### src/rtl/mem_port_arbiter_if.sv
// Bundle of the two requester ports, the shared memory port and the arbiter
// status outputs. The arbiter uses the slave view. Requesters and the memory
// use the master view.
interface mem_port_arbiter_if;
  // Requester side
  logic        req0;
  logic        req1;
  logic        we0;
  logic        we1;
  logic [31:0] adr0;
  logic [31:0] adr1;
  logic [31:0] wd0;
  logic [31:0] wd1;
  logic        done0;
  logic        done1;
  logic [31:0] rdata;

  // Memory side
  logic        mem_en;
  logic        mem_we;
  logic [31:0] mem_adr;
  logic [31:0] mem_wd;
  logic [31:0] mem_rd;

  // Status
  logic        busy;
  logic        owner;

  modport slave (
    input  req0, req1, we0, we1, adr0, adr1, wd0, wd1, mem_rd,
    output done0, done1, rdata, mem_en, mem_we, mem_adr, mem_wd, busy, owner
  );

  modport master (
    output req0, req1, we0, we1, adr0, adr1, wd0, wd1, mem_rd,
    input  done0, done1, rdata, mem_en, mem_we, mem_adr, mem_wd, busy, owner
  );
endinterface

### src/rtl/mem_port_arbiter.sv
// Two-port arbiter for the unified memory port of the multicycle core.
// Port 0 (core) has fixed priority. Port 1 (loader/DMA) is guaranteed a grant
// after MAX_CONSEC consecutive port-0 wins while it waits. Each access runs
// through IDLE -> ACCESS -> [WAIT] -> DONE. The winner's command is registered,
// and every output comes from a register or is decoded from state. A request
// never reaches the memory port combinationally.
module mem_port_arbiter #(
  parameter int unsigned RD_LAT     = 1,  // read latency after ACCESS, 1..4
  parameter int unsigned MAX_CONSEC = 4   // port-0 streak limit while port 1 waits, 1..15
) (
  input logic               clk,
  input logic               reset_n,
  mem_port_arbiter_if.slave bus
);

  typedef enum logic [1:0] {
    StIdle   = 2'd0,
    StAccess = 2'd1,
    StWait   = 2'd2,
    StDone   = 2'd3
  } state_e;

  state_e      state_q, state_d;
  logic [2:0]  wait_q, wait_d;
  logic [3:0]  consec_q, consec_d;
  logic        owner_q, owner_d;
  logic        we_q, we_d;
  logic [31:0] adr_q, adr_d;
  logic [31:0] wd_q, wd_d;
  logic [31:0] rdata_q, rdata_d;

  logic        any_req;
  logic        grant1;
  logic        streak_full;

  // Arbitration decision, only consumed while idle
  always_comb begin
    any_req     = bus.req0 | bus.req1;
    streak_full = (consec_q == 4'(MAX_CONSEC));
    // Port 1 wins when alone, or when port 0 has used up its streak
    grant1      = bus.req1 & (~bus.req0 | streak_full);
  end

  // Next-state and command/data register updates
  always_comb begin
    state_d  = state_q;
    wait_d   = wait_q;
    consec_d = consec_q;
    owner_d  = owner_q;
    we_d     = we_q;
    adr_d    = adr_q;
    wd_d     = wd_q;
    rdata_d  = rdata_q;

    case (state_q)
      StIdle: begin
        if (any_req) begin
          owner_d = grant1;
          we_d    = grant1 ? bus.we1  : bus.we0;
          adr_d   = grant1 ? bus.adr1 : bus.adr0;
          wd_d    = grant1 ? bus.wd1  : bus.wd0;
          state_d = StAccess;
          if (grant1) begin
            consec_d = 4'd0;
          end else if (bus.req1 && !streak_full) begin
            // Port 1 was passed over, so count towards its guaranteed slot
            consec_d = consec_q + 4'd1;
          end
        end
      end

      StAccess: begin
        if (we_q) begin
          state_d = StDone;
        end else begin
          state_d = StWait;
          wait_d  = 3'(RD_LAT);
        end
      end

      StWait: begin
        // A zero count cannot occur normally. Treating it like 1 avoids a lock-up.
        if (wait_q <= 3'd1) begin
          rdata_d = bus.mem_rd;
          wait_d  = 3'd0;
          state_d = StDone;
        end else begin
          wait_d = wait_q - 3'd1;
        end
      end

      StDone: begin
        state_d = StIdle;
      end

      default: begin
        state_d = StIdle;
      end
    endcase
  end

  // State, counters and registered command/data
  always_ff @(posedge clk or negedge reset_n) begin
    if (!reset_n) begin
      state_q  <= StIdle;
      wait_q   <= 3'd0;
      consec_q <= 4'd0;
      owner_q  <= 1'b0;
      we_q     <= 1'b0;
      adr_q    <= 32'd0;
      wd_q     <= 32'd0;
      rdata_q  <= 32'd0;
    end else begin
      state_q  <= state_d;
      wait_q   <= wait_d;
      consec_q <= consec_d;
      owner_q  <= owner_d;
      we_q     <= we_d;
      adr_q    <= adr_d;
      wd_q     <= wd_d;
      rdata_q  <= rdata_d;
    end
  end

  // Outputs decoded from state and registers only
  always_comb begin
    bus.mem_en  = (state_q == StAccess);
    bus.mem_we  = (state_q == StAccess) & we_q;
    bus.busy    = (state_q != StIdle);
    // owner reads 0 when idle even though owner_q keeps the last winner
    bus.owner   = (state_q != StIdle) & owner_q;
    bus.done0   = (state_q == StDone) & ~owner_q;
    bus.done1   = (state_q == StDone) &  owner_q;
    bus.mem_adr = adr_q;
    bus.mem_wd  = wd_q;
    bus.rdata   = rdata_q;
  end

endmodule
### src/flat_wrapper.sv
// flat-port wrapper written by rule: the top's interface ports become plain ports
module mem_port_arbiter_flat 
#(
  parameter int unsigned RD_LAT     = 1,                                    
  parameter int unsigned MAX_CONSEC = 4                                                   
)
  (clk, reset_n, bus_req0, bus_req1, bus_we0, bus_we1, bus_adr0, bus_adr1, bus_wd0, bus_wd1, bus_mem_rd, bus_done0, bus_done1, bus_rdata, bus_mem_en, bus_mem_we, bus_mem_adr, bus_mem_wd, bus_busy, bus_owner);
  mem_port_arbiter_if bus_i ();
  input logic clk;
  input logic reset_n;
  input wire logic [$bits(bus_i.req0)-1:0] bus_req0;
  input wire logic [$bits(bus_i.req1)-1:0] bus_req1;
  input wire logic [$bits(bus_i.we0)-1:0] bus_we0;
  input wire logic [$bits(bus_i.we1)-1:0] bus_we1;
  input wire logic [$bits(bus_i.adr0)-1:0] bus_adr0;
  input wire logic [$bits(bus_i.adr1)-1:0] bus_adr1;
  input wire logic [$bits(bus_i.wd0)-1:0] bus_wd0;
  input wire logic [$bits(bus_i.wd1)-1:0] bus_wd1;
  input wire logic [$bits(bus_i.mem_rd)-1:0] bus_mem_rd;
  output wire logic [$bits(bus_i.done0)-1:0] bus_done0;
  output wire logic [$bits(bus_i.done1)-1:0] bus_done1;
  output wire logic [$bits(bus_i.rdata)-1:0] bus_rdata;
  output wire logic [$bits(bus_i.mem_en)-1:0] bus_mem_en;
  output wire logic [$bits(bus_i.mem_we)-1:0] bus_mem_we;
  output wire logic [$bits(bus_i.mem_adr)-1:0] bus_mem_adr;
  output wire logic [$bits(bus_i.mem_wd)-1:0] bus_mem_wd;
  output wire logic [$bits(bus_i.busy)-1:0] bus_busy;
  output wire logic [$bits(bus_i.owner)-1:0] bus_owner;
  assign bus_i.req0 = bus_req0;
  assign bus_i.req1 = bus_req1;
  assign bus_i.we0 = bus_we0;
  assign bus_i.we1 = bus_we1;
  assign bus_i.adr0 = bus_adr0;
  assign bus_i.adr1 = bus_adr1;
  assign bus_i.wd0 = bus_wd0;
  assign bus_i.wd1 = bus_wd1;
  assign bus_i.mem_rd = bus_mem_rd;
  assign bus_done0 = bus_i.done0;
  assign bus_done1 = bus_i.done1;
  assign bus_rdata = bus_i.rdata;
  assign bus_mem_en = bus_i.mem_en;
  assign bus_mem_we = bus_i.mem_we;
  assign bus_mem_adr = bus_i.mem_adr;
  assign bus_mem_wd = bus_i.mem_wd;
  assign bus_busy = bus_i.busy;
  assign bus_owner = bus_i.owner;
  mem_port_arbiter #(.RD_LAT(RD_LAT), .MAX_CONSEC(MAX_CONSEC)) u_core (.clk(clk), .reset_n(reset_n), .bus(bus_i));
endmodule
### config.mk
export PLATFORM = asap7
export DESIGN_NAME = mem_port_arbiter_flat
export DESIGN_NICKNAME = d
export VERILOG_FILES = /design/src/rtl/mem_port_arbiter_if.sv /design/src/rtl/mem_port_arbiter.sv /design/src/flat_wrapper.sv
export SDC_FILE = /design/constraint.sdc
export NUM_CORES = 1
export LEC_CHECK = 0
export ABC_AREA = 0
export BUFFER_PORTS_ARGS = -buffer_cell BUFx2_ASAP7_75t_R
export CAP_MARGIN = 10
export CORE_ASPECT_RATIO = 0.75
export CORE_MARGIN = 2.5
export CORE_UTILIZATION = 25
export CORNER = TC
export DETAILED_ROUTE_END_ITERATION = 16
export PLACE_DENSITY = 0.57
export SLEW_MARGIN = 20
export SYNTH_ARGS = -nofsm -noshare
export SYNTH_HDL_FRONTEND = slang
export SYNTH_SLANG_ARGS = --single-unit
### constraint.sdc
# times in ps, capacitances in fF
create_clock -name clk -period 230 [get_ports clk]
set_clock_uncertainty 10 [all_clocks]
set_input_delay 11.5 -clock clk [delete_from_list [all_inputs] [get_ports clk]]
set_output_delay 11.5 -clock clk [all_outputs]
set_load 5 [all_outputs]
== After elaboration in Yosys (flattened, before gate mapping) ==
Index checks and enable logic that the tools add are counted.
Operators by class
  eq/ne operators: 7
  bitwise logic cells: 9
  magnitude comparators: 1
  mux-type cells: 12
  $add $sub $neg: 2
  reductions and logical operators: 11
Operators with widths (count)
  2-to-1 mux 32 bit: 2
  2-to-1 mux 4 bit: 2
  case mux 2 bit (4 select lines): 1
  AND reduction 2 bit: 4
  2-to-1 mux 3 bit: 2
  case mux 3 bit (2 select lines): 1
  nonzero test 2 bit: 3
  bitwise AND 1 bit: 5
  adder 4 x 1 -> 4 bit (second input constant): 1
  equality test 2 bit (second input constant): 2
  equality test 4 x 3 -> 1 bit (second input constant): 1
  2-to-1 mux 2 bit: 2
  inequality test 2 x 1 -> 1 bit (second input constant): 2
  <= comparator 3 x 1 -> 1 bit (second input constant): 1
  AND reduction 3 bit: 1
  subtractor 3 x 1 -> 3 bit (second input constant): 1
  equality test 2 x 1 -> 1 bit (second input constant): 1
  zero test 2 bit: 1
  2-to-1 mux 1 bit: 2
  inequality test 2 bit (second input constant): 1
  NOT 1 bit: 2
  OR 1 bit: 2
  logical AND 1 bit: 1
  zero test 1 bit: 1
Storage, ports and cells
  word-level logic and storage cells: 50
  output and inout port bits: 102
  bits in registers: 107

== Depth between registers and ports, before layout ==
Gate-level depths: netlist of run 1.
  depth in word-level cells: 5
  depth in mapped cells: 7

== Worst setup path before layout of run 1 ==
Ideal clock, no wire load.
  kind: reg-to-reg
  start: register u_core.consec_q[1]
  end: register u_core.adr_q[24], in the netlist u_core.bus.mem_adr[24]
  data arrival time: 205.0 ps
  required time: 191.5 ps
  path buffers: 2
  path slack: -13.5 ps
  stages on the path, launching flop included: 7
  path through: DFFASRHQNx1 > INVx1 > OA31x2 > BUFx6f > BUFx6f > OA21x2 > AOI22x1
Between the ends
  word-level cells in the longest chain between the ends: 4
Ends and longest elaborated chain
  start, declared: line mem_port_arbiter.sv:25  | logic [3:0] consec_q, consec_d;
  start signal, assigned: line mem_port_arbiter.sv:116  | consec_q <= consec_d;
  equality test 4 x 3 -> 1 bit: line mem_port_arbiter.sv:39  | streak_full = (consec_q == 4'(MAX_CONSEC));
  OR 1 bit: line mem_port_arbiter.sv:41  | grant1 = bus.req1 & (~bus.req0 | streak_full);
  bitwise AND 1 bit: line mem_port_arbiter.sv:41
  2-to-1 mux 32 bit: line mem_port_arbiter.sv:60  | adr_d = grant1 ? bus.adr1 : bus.adr0;
  end signal, assigned: line mem_port_arbiter.sv:119  | adr_q <= adr_d;
  end, declared: line mem_port_arbiter.sv:28  | logic [31:0] adr_q, adr_d;
No other way between the ends.
A chain may end at the register's enable or synchronous reset.

== Worst setup path in the final report of run 1 ==
  start: register u_core.state_q[1]
  end: output port bus_done0
Between the ends
  word-level cells in the longest chain between the ends: 2
Ends and longest elaborated chain
  start, declared: line mem_port_arbiter.sv:23  | state_e state_q, state_d;
  start signal, assigned: line mem_port_arbiter.sv:105  | state_q <= StIdle;
  start signal, assigned: line mem_port_arbiter.sv:114  | state_q <= state_d;
  equality test 2 bit: line mem_port_arbiter.sv:132  | bus.done0 = (state_q == StDone) & ~owner_q;
  bitwise AND 1 bit: line mem_port_arbiter.sv:132
  end, declared: line flat_wrapper.sv:20  | output wire logic [$bits(bus_i.done0)-1:0] bus_done0;
No other way between the ends.

==> PnR_summary.wiki, run 1 <==
{| class="wikitable"
! Metric !! Value
|-
| Status || finished, violations left
|-
| Failing checks || negative setup slack
|-
| FF+latch count, synth || 107
|-
| Total of buffers placed on input and output ports || 267
|-
| Endpoint of the most critical register-to-register path || u_core.bus.rdata[22]
|-
| Most frequently used flop master after synthesis || DFFASRHQNx1_ASAP7_75t_R
|-
| TritonCTS clock tree || built
|-
| Library cell used as clock root buffer || BUFx8_ASAP7_75t_R
|-
| Total number of placement rows || 60
|-
| H-Tree Level Count || 3
|-
| Diode insertion count for antenna repair || 0
|-
| Pleak || 0.125 uW
|-
| Reg2reg start || u_core.state_q[1]
|-
| Number of max-slew violations in the final report || 0
|-
| Sequential fraction of the synthesis area || 44.3%
|-
| R2R Setup Slk || -24 ps
|-
| Share of the synthesized area in the top cell type || 44.3%
|-
| Fraction of layout cells with a size suffix above 1 || 57.9%
|-
| Mean instance size in the synthesized netlist || 0.130 sq um
|-
| Top post-synthesis cells by count || INVx1_ASAP7_75t_R, DFFASRHQNx1_ASAP7_75t_R, AO21x1_ASAP7_75t_R, NAND2x1_ASAP7_75t_R, OA21x2_ASAP7_75t_R
|-
| Post-synthesis cell count || 702
|-
| Most area-consuming cells after synthesis || DFFASRHQNx1_ASAP7_75t_R, AOI22x1_ASAP7_75t_R, INVx1_ASAP7_75t_R, AO21x1_ASAP7_75t_R, OA21x2_ASAP7_75t_R
|-
| Global-route wire length before repair || 4.95 mm
|-
| Tightest Pin Transition || 111 ps
|-
| Tightest slew margin relative to the limit || 65.2%
|-
| Number of global-route vias before repair || 8595
|-
| All-Layer GR Usage || 6.84%
|-
| Required time of the critical path || 209 ps
|-
| Areal power density over the cells || 26500 mW/mm^2
|-
| Worst setup path end || bus_done0
|-
| Num ports || 268
|-
| Count of filler cells inserted in the layout || 1777
|-
| Post-Synthesis Cell Area || 91.5 sq um
|-
| Count of endpoints failing hold in the final timing report || 0
|-
| Setup-failing EPs final || 108
|-
| Critical path start-end classification || flop to output pin
|-
| Total overflow reported by the global router || 0
|-
| Setup repair after global routing missed its margin || true
|-
| Drt drc || 0
|-
| Share of synthesized flip-flops with an asynchronous set or reset || 100%
|-
| Floorplan die area || 584 sq um
|-
| Routed WL per cell || 2.21 microns
|-
| Final #Nets || 1641
|-
| Count of different cell masters after synthesis || 29
|-
| Routed length on M3 || 1.61 mm
|-
| Via total after detailed routing || 9525
|-
| Maximum number of pins on one net before global-route repair || 59
|-
| IR Drop Worst-Case VDD || 8460 uV
|-
| Detailed-router iteration count before antenna repair || 3
|-
| Clock input transition at the sequential cells of the worst setup and hold paths || 22 ps
|-
| Clock insertion delay at the later pin of the skew report || 58 ps
|-
| Routed wl M4 || 394 microns
|-
| Crit Path Max Fanout || 3
|-
| Total length of routed wires || 3.53 mm
|-
| M2 WL || 1.22 mm
|-
| Startpoint type of the worst setup path || flop
|-
| Total instance count after detailed placement || 1181
|-
| DR vias/cell || 5.95
|-
| Number of DRC markers after the initial detailed-route iteration || 124
|-
| Number of buffers inserted during clock tree synthesis || 9
|-
| Number of cells on the worst hold path || 5
|-
| Count of synthesis-stage warnings from yosys || 1
|-
| Area overhead of the layout relative to synthesis || 71.8%
|-
| Final cycle utilization of the critical path || 111%
|-
| Number of max-cap violations || 0
|-
| CP startpoint || u_core.state_q[1]
|-
| Deepest clock path buffer count || 2
|-
| Count leader, synth || INVx1_ASAP7_75t_R
|-
| Data arrival time of the critical path || 234 ps
|-
| Min cycle time layout || 255 ps
|-
| Number of cells traversed by the worst register-to-register path || 7
|-
| Fmax || 3920 MHz
|-
| Cell Count, Final, Fillers Out || 1600
|-
| Chip Height || 21.6 microns
|-
| Crit. End Element || output pin
|-
| Pre-CTS worst setup slack || -22.8 ps
|-
| Post-synth top area cell || DFFASRHQNx1_ASAP7_75t_R
|-
| Horiz. Die Dim || 27.1 microns
|-
| Last weighted congestion value of the routability-driven placer || 0.523
|-
| Setup slack after layout || -25.1 ps
|-
| Clock net sink count || 107
|-
| Core area || 357 sq um
|-
| Half-perimeter wire length after placement || 2.32 mm
|-
| Initial core utilization || 25.6%
|-
| Detail Route Antenna Nets || 0
|-
| Path category of the worst min-delay check || input pin to flop
|}
==> stage by stage <==
step	power [uW]	cell area, sq um	hold slack [ps]	utilization, %	setup TNS (ps)
global route	4330	157	0.295	44.0	-2364
floorplan	2820	98.1	-19.7	-	-713
finish	4170	157	0.858	44.0	-1617
detailed placement	3320	120	13.8	33.5	-1650
global placement	3310	120	14.1	33.5	-1588
CTS	4080	148	-22.8	41.3	-1773
==> metal layers <==
layer / GRT usage (%) / vias up / share of wire (%)
M7: 0 / - / 0
M6: 0 / 0 / 0
M5: 3.58 / 2 / 8.8
M4: 3.16 / 207 / 11
M3: 12.9 / 615 / 45
M2: 14.1 / 5042 / 35
M1: - / 3659 / -
==> cells in the final DEF (no fill, tap or decap), types with 2 or more instances in the layout <==
master,instances
BUFx4_ASAP7_75t_R,2
AND3x1_ASAP7_75t_R,7
NOR2x1_ASAP7_75t_R,6
BUFx4f_ASAP7_75t_R,4
NOR2x2_ASAP7_75t_R,30
TIEHIx1_ASAP7_75t_R,107
INVx1_ASAP7_75t_R,170
AO21x1_ASAP7_75t_R,82
BUFx3_ASAP7_75t_R,28
BUFx12f_ASAP7_75t_R,17
OA21x2_ASAP7_75t_R,69
AOI22x1_ASAP7_75t_R,65
AO21x2_ASAP7_75t_R,20
INVx3_ASAP7_75t_R,3
DFFASRHQNx1_ASAP7_75t_R,107
INVx4_ASAP7_75t_R,3
OR3x1_ASAP7_75t_R,4
BUFx6f_ASAP7_75t_R,38
BUFx2_ASAP7_75t_R,617
BUFx8_ASAP7_75t_R,9
OAI21x1_ASAP7_75t_R,3
INVx5_ASAP7_75t_R,3
AND2x4_ASAP7_75t_R,3
NAND2x1_ASAP7_75t_R,67
BUFx10_ASAP7_75t_R,2
==> how the worst min path moves through the flow <==
stage,endpoint,slack (ps),from
after global routing,u_core.bus.mem_adr[13],0.3,bus_adr1[13]
after floorplan,u_core.bus.mem_adr[0],-20,reset_n
after CTS,u_core.bus.mem_wd[27],-23,bus_wd1[27]
after detailed placement,u_core.bus.rdata[6],14,reset_n
after global placement,u_core.bus.rdata[6],14,reset_n
final,u_core.bus.mem_wd[1],0.9,bus_wd1[1]
==> kinds of logic after synthesis <==
| group | synth area share, % |
|---|---|
| buffers and inverters | 14.2 |
| other | 0.0478 |
| AOI/OAI and AO/OA | 29.5 |
| xor gates and xnor gates | 0.175 |
| DFF | 44.3 |
| and+or+nand+nor | 11.7 |
==> timing repair <==
item                       4_1_cts  5_1_grt
gates cloned                    21        4
pin swaps                        8       13
hold buffers                   249      109
resized for setup               95       40
hold endpoints to repair       176       72
setup buffers                   20       10
setup endpoints to repair      106      110
==> final cells by class <==
cell class / count / area, sq um / share of cell area, %
Inverter: 174 / 7.76 / 4.93
Timing Repair Buffer: 708 / 58.5 / 37.2
Tap cell: 120 / 3.50 / 2.23
Multi-Input combinational cell: 368 / 40.0 / 25.4
Tie cell: 107 / 4.68 / 2.98
Sequential cell: 107 / 40.6 / 25.8
Clock inverter: 7 / 0.642 / 0.408
Clock buffer: 9 / 1.57 / 1.00
==> critical path: stages, from the launching register on <==
cell	delay, ps
DFFASRHQNx1_ASAP7_75t_R	64
BUFx3_ASAP7_75t_R	28
INVx4_ASAP7_75t_R	8
BUFx3_ASAP7_75t_R	18
AND3x1_ASAP7_75t_R	30
BUFx3_ASAP7_75t_R	28
==> state kept, by name (all words and copies together) (netlist names) <==
register            flops
u_core.wait_q           3
u_core.state_q          2
u_core.consec_q         4
u_core.bus.mem_wd      32
u_core.owner_q          1
u_core.bus.mem_adr     32
u_core.bus.rdata       32
u_core.we_q             1
==> power breakdown <==
group,internal (uW),switching (uW)
clock,150,214
combinational,1230,1380
sequential,952,238
No activity file was read; power rests on OpenSTA's default activity.
==> inputs of run 2 (changes only) <==
CORE_UTILIZATION = 40   (was 25)
PLACE_DENSITY = 0.78   (was 0.57)
==> run 2 against run 1 <==
The flow still finishes with violations (negative setup slack). Global-route usage up 2.7 points. Clock power down 11%. Hold slack better by 1.2 ps. Via count up 12%. Core utilization up 32 points. Sequential power about the same. Sequential share of layout area down 1.6 points. Register-to-register slack worse by 13 ps. Clock-buffer cell count up 3. Flip-flop and latch count unchanged. Maximum frequency down 5.0%. Critical path type unchanged. Critical endpoint is now bus_done1.
==> PnR_summary.wiki, run 2 (same netlist as run 1, synthesis figures left out) <==
{| class="wikitable"
! Metric !! Value
|-
| Detailed-router iteration count before antenna repair || 4 (+1)
|-
| H-Tree Level Count || 3 (unchanged)
|-
| Slowest stage delay, CP || 72 ps (+8 ps)
|-
| Fmax || 3720 MHz (-5.0%)
|-
| Total overflow reported by the global router || 0 (unchanged)
|-
| Area overhead of the layout relative to synthesis || 83.6%
|-
| Routed WL per cell || 2.30 microns (+4.4%)
|-
| Count of endpoints failing hold in the final timing report || 0 (unchanged)
|-
| Tightest Pin Transition || 121 ps (+9.90 ps)
|-
| Diode insertion count for antenna repair || 0 (unchanged)
|-
| DR vias/cell || 6.22 (+4.5%)
|-
| Clock insertion delay at the later pin of the skew report || 69 ps (+11 ps)
|-
| Final #Nets || 1785 (+8.8%)
|-
| Clock net sink count || 107 (unchanged)
|-
| Chip Height || 18.1 microns (-16%)
|-
| Total number of placement rows || 47 (-22%)
|-
| Status || finished, violations left
|-
| Global-route wire length before repair || 4.86 mm (-1.8%)
|-
| Setup slack after layout || -38.6 ps (-13.5 ps)
|-
| Cell Chain, Critical Path || BUFx6f, BUFx6f, OR3x1, INVx1, BUFx3
|-
| Tightest slew margin relative to the limit || 62.1% (-3.1 points)
|-
| Routed length on M3 || 2.01 mm (+25%)
|-
| TritonCTS clock tree || built
|-
| Library cell used as clock root buffer || BUFx4_ASAP7_75t_R
|-
| Startpoint type of the worst setup path || flop
|-
| Total length of routed wires || 3.96 mm (+12%)
|-
| Last weighted congestion value of the routability-driven placer || 0.567 (+8.5%)
|-
| Critical-path cell with the highest stage delay || DFFASRHQNx1_ASAP7_75t_R
|-
| Horiz. Die Dim || 22.5 microns (-17%)
|-
| Final std cell area, no fill || 168 sq um (+6.8%)
|-
| Total of buffers placed on input and output ports || 267 (unchanged)
|-
| Deepest clock path buffer count || 2 (unchanged)
|-
| Hold slack final || 2.02 ps (+1.16 ps)
|-
| Number of buffers inserted during clock tree synthesis || 9 (unchanged)
|-
| Final cycle utilization of the critical path || 117% (+5.9 points)
|-
| Half-perimeter wire length after placement || 2.18 mm (-6.0%)
|-
| Cell Count, Final, Fillers Out || 1718 (+7.4%)
|-
| Drt drc || 0 (unchanged)
|-
| Areal power density over the cells || 25900 mW/mm^2 (-2.3%)
|-
| Crit. End Element || output pin
|-
| Pleak || 0.138 uW (+11%)
|-
| Number of DRC markers after the initial detailed-route iteration || 199 (+60%)
|-
| Setup repair after global routing missed its margin || true
|-
| Cell repeated most along the worst path || BUFx6f_ASAP7_75t_R
|-
| Floorplan die area || 407 sq um (-30%)
|-
| Pre-CTS worst setup slack || -16.5 ps (+6.30 ps)
|-
| M2 WL || 1.11 mm (-9.2%)
|-
| Num ports || 268 (unchanged)
|-
| Setup-failing EPs final || 110 (+1.9%)
|-
| Commonest cells after routing, fill and taps aside || BUFx2_ASAP7_75t_R, INVx1_ASAP7_75t_R, DFFASRHQNx1_ASAP7_75t_R, TIEHIx1_ASAP7_75t_R, AO21x1_ASAP7_75t_R
|-
| Critical path start-end classification || flop to output pin
|-
| Via total after detailed routing || 10700 (+12%)
|-
| Data arrival time of the critical path || 247 ps (+14 ps)
|-
| Core area || 221 sq um (-38%)
|-
| Failing checks || negative setup slack
|-
| Path category of the worst min-delay check || input pin to flop
|-
| All-Layer GR Usage || 9.50% (+2.7 points)
|-
| Total instance count after detailed placement || 1154 (-2.3%)
|-
| Number of max-cap violations || 0 (unchanged)
|-
| Initial core utilization || 41.5% (+16 points)
|-
| Min cycle time layout || 269 ps (+13.5 ps)
|-
| Routed wl M4 || 508 microns (+29%)
|-
| Maximum number of pins on one net before global-route repair || 58 (-1.7%)
|-
| Placed cell areas || 119 sq um (-0.56%)
|-
| Number of global-route vias before repair || 8672 (+0.90%)
|-
| Required time of the critical path || 209 ps (about the same)
|-
| Fraction of layout cells with a size suffix above 1 || 61.8% (+3.9 points)
|-
| Clock input transition at the sequential cells of the worst setup and hold paths || 31 ps (+10 ps)
|-
| Most common cell after layout, fill and taps aside || BUFx2_ASAP7_75t_R
|-
| Crit Path Max Fanout || 2 (-1)
|-
| Detail Route Antenna Nets || 0 (unchanged)
|-
| Number of max-slew violations in the final report || 0 (unchanged)
|-
| IR Drop Worst-Case VDD || 7050 uV (-17%)
|}
[run 2: changes by cell type in the layout (fill, tap and decap cells not counted), moves of 2 or more]
cell	before	now
BUFx12f_ASAP7_75t_R	17	15
BUFx16f_ASAP7_75t_R	0	5
BUFx2_ASAP7_75t_R	617	762
BUFx24_ASAP7_75t_R	0	2
BUFx4_ASAP7_75t_R	2	10
BUFx4f_ASAP7_75t_R	4	2
BUFx8_ASAP7_75t_R	9	2
INVx3_ASAP7_75t_R	3	1
NOR2x1_ASAP7_75t_R	6	4
NOR2x2_ASAP7_75t_R	30	32
[run 2: worst max-delay path, delay by kind of cell, from the launching register on]
family        cells  cell delay, ps
flops             1              72
simple gates      1              30
buf+inv           4              76
[run 2: area by class of cell]
cell class | instances | area (sq um)
fillers | 844 | 52.7
clock buffers | 12 | 1.47
multi-input cells | 368 | 40.2
inverters | 174 | 7.74
tie cells | 107 | 4.68
well taps | 94 | 2.74
clock inverters | 4 | 0.379
repair buffers | 852 | 70.1
flip-flops and latches | 107 | 40.6
[run 2: path summary, 6_finish.rpt]
| check | to | start | slack [ps] | cells past startpoint |
|---|---|---|---|---|
| setup / recovery | bus_done1 | u_core.state_q[0] | -39 | 5 |
| hold / removal | u_core.bus.mem_wd[19] | bus_wd1[19] | 2 | 6 |
| setup reg to reg | u_core.bus.mem_adr[14] | u_core.state_q[0] | -37 | 7 |
| hold reg to reg | u_core.bus.mem_wd[18] | u_core.bus.mem_wd[18] | 46 | 1 |
| max in group asynchronous | u_core.bus.mem_wd[5] | reset_n | 128 | 7 |
| min in group asynchronous | u_core.bus.rdata[16] | reset_n | 22 | 7 |
[run 2: routing by layer]
metal | part of all wire [%] | GRT usage (%) | vias to the layer above
M1 | - | - | 3947
M2 | 28 | 18.1 | 5512
M3 | 51 | 19.3 | 982
M4 | 13 | 4.27 | 238
M5 | 8.4 | 4.90 | 4
M6 | 0 | 0 | 0
M7 | 0 | 0 | -
[run 2: where the power goes]
| part | total [uW] | leakage (uW) | internal [uW] | switching [uW] |
|---|---|---|---|---|
| logic | 2820 | 0.117 | 1360 | 1460 |
| clock network | 323 | 0.00232 | 128 | 195 |
| registers | 1210 | 0.0192 | 949 | 257 |
| total | 4350 | 0.138 | 2440 | 1910 |
[run 2: repair_timing]
item / in CTS / in global routing
resized for setup: 93 / 22
pin swaps: 9 / 22
setup buffers: 18 / 9
endpoints found under the hold margin: 208 / 102
cloned: 21 / 2
hold buffers: 244 / 258
endpoints found under the setup margin: 105 / 111
[run 2: metrics by stage]
stage | setup TNS [ps] | util, % | total power, uW
2_1_floorplan | -713 | - | 2820
3_3_place_gp | -850 | 54.0 | 3310
3_5_place_dp | -1005 | 54.0 | 3330
4_1_cts | -2060 | 66.9 | 4140
5_1_grt | -3210 | 76.1 | 4460
6_report | -2469 | 76.1 | 4350
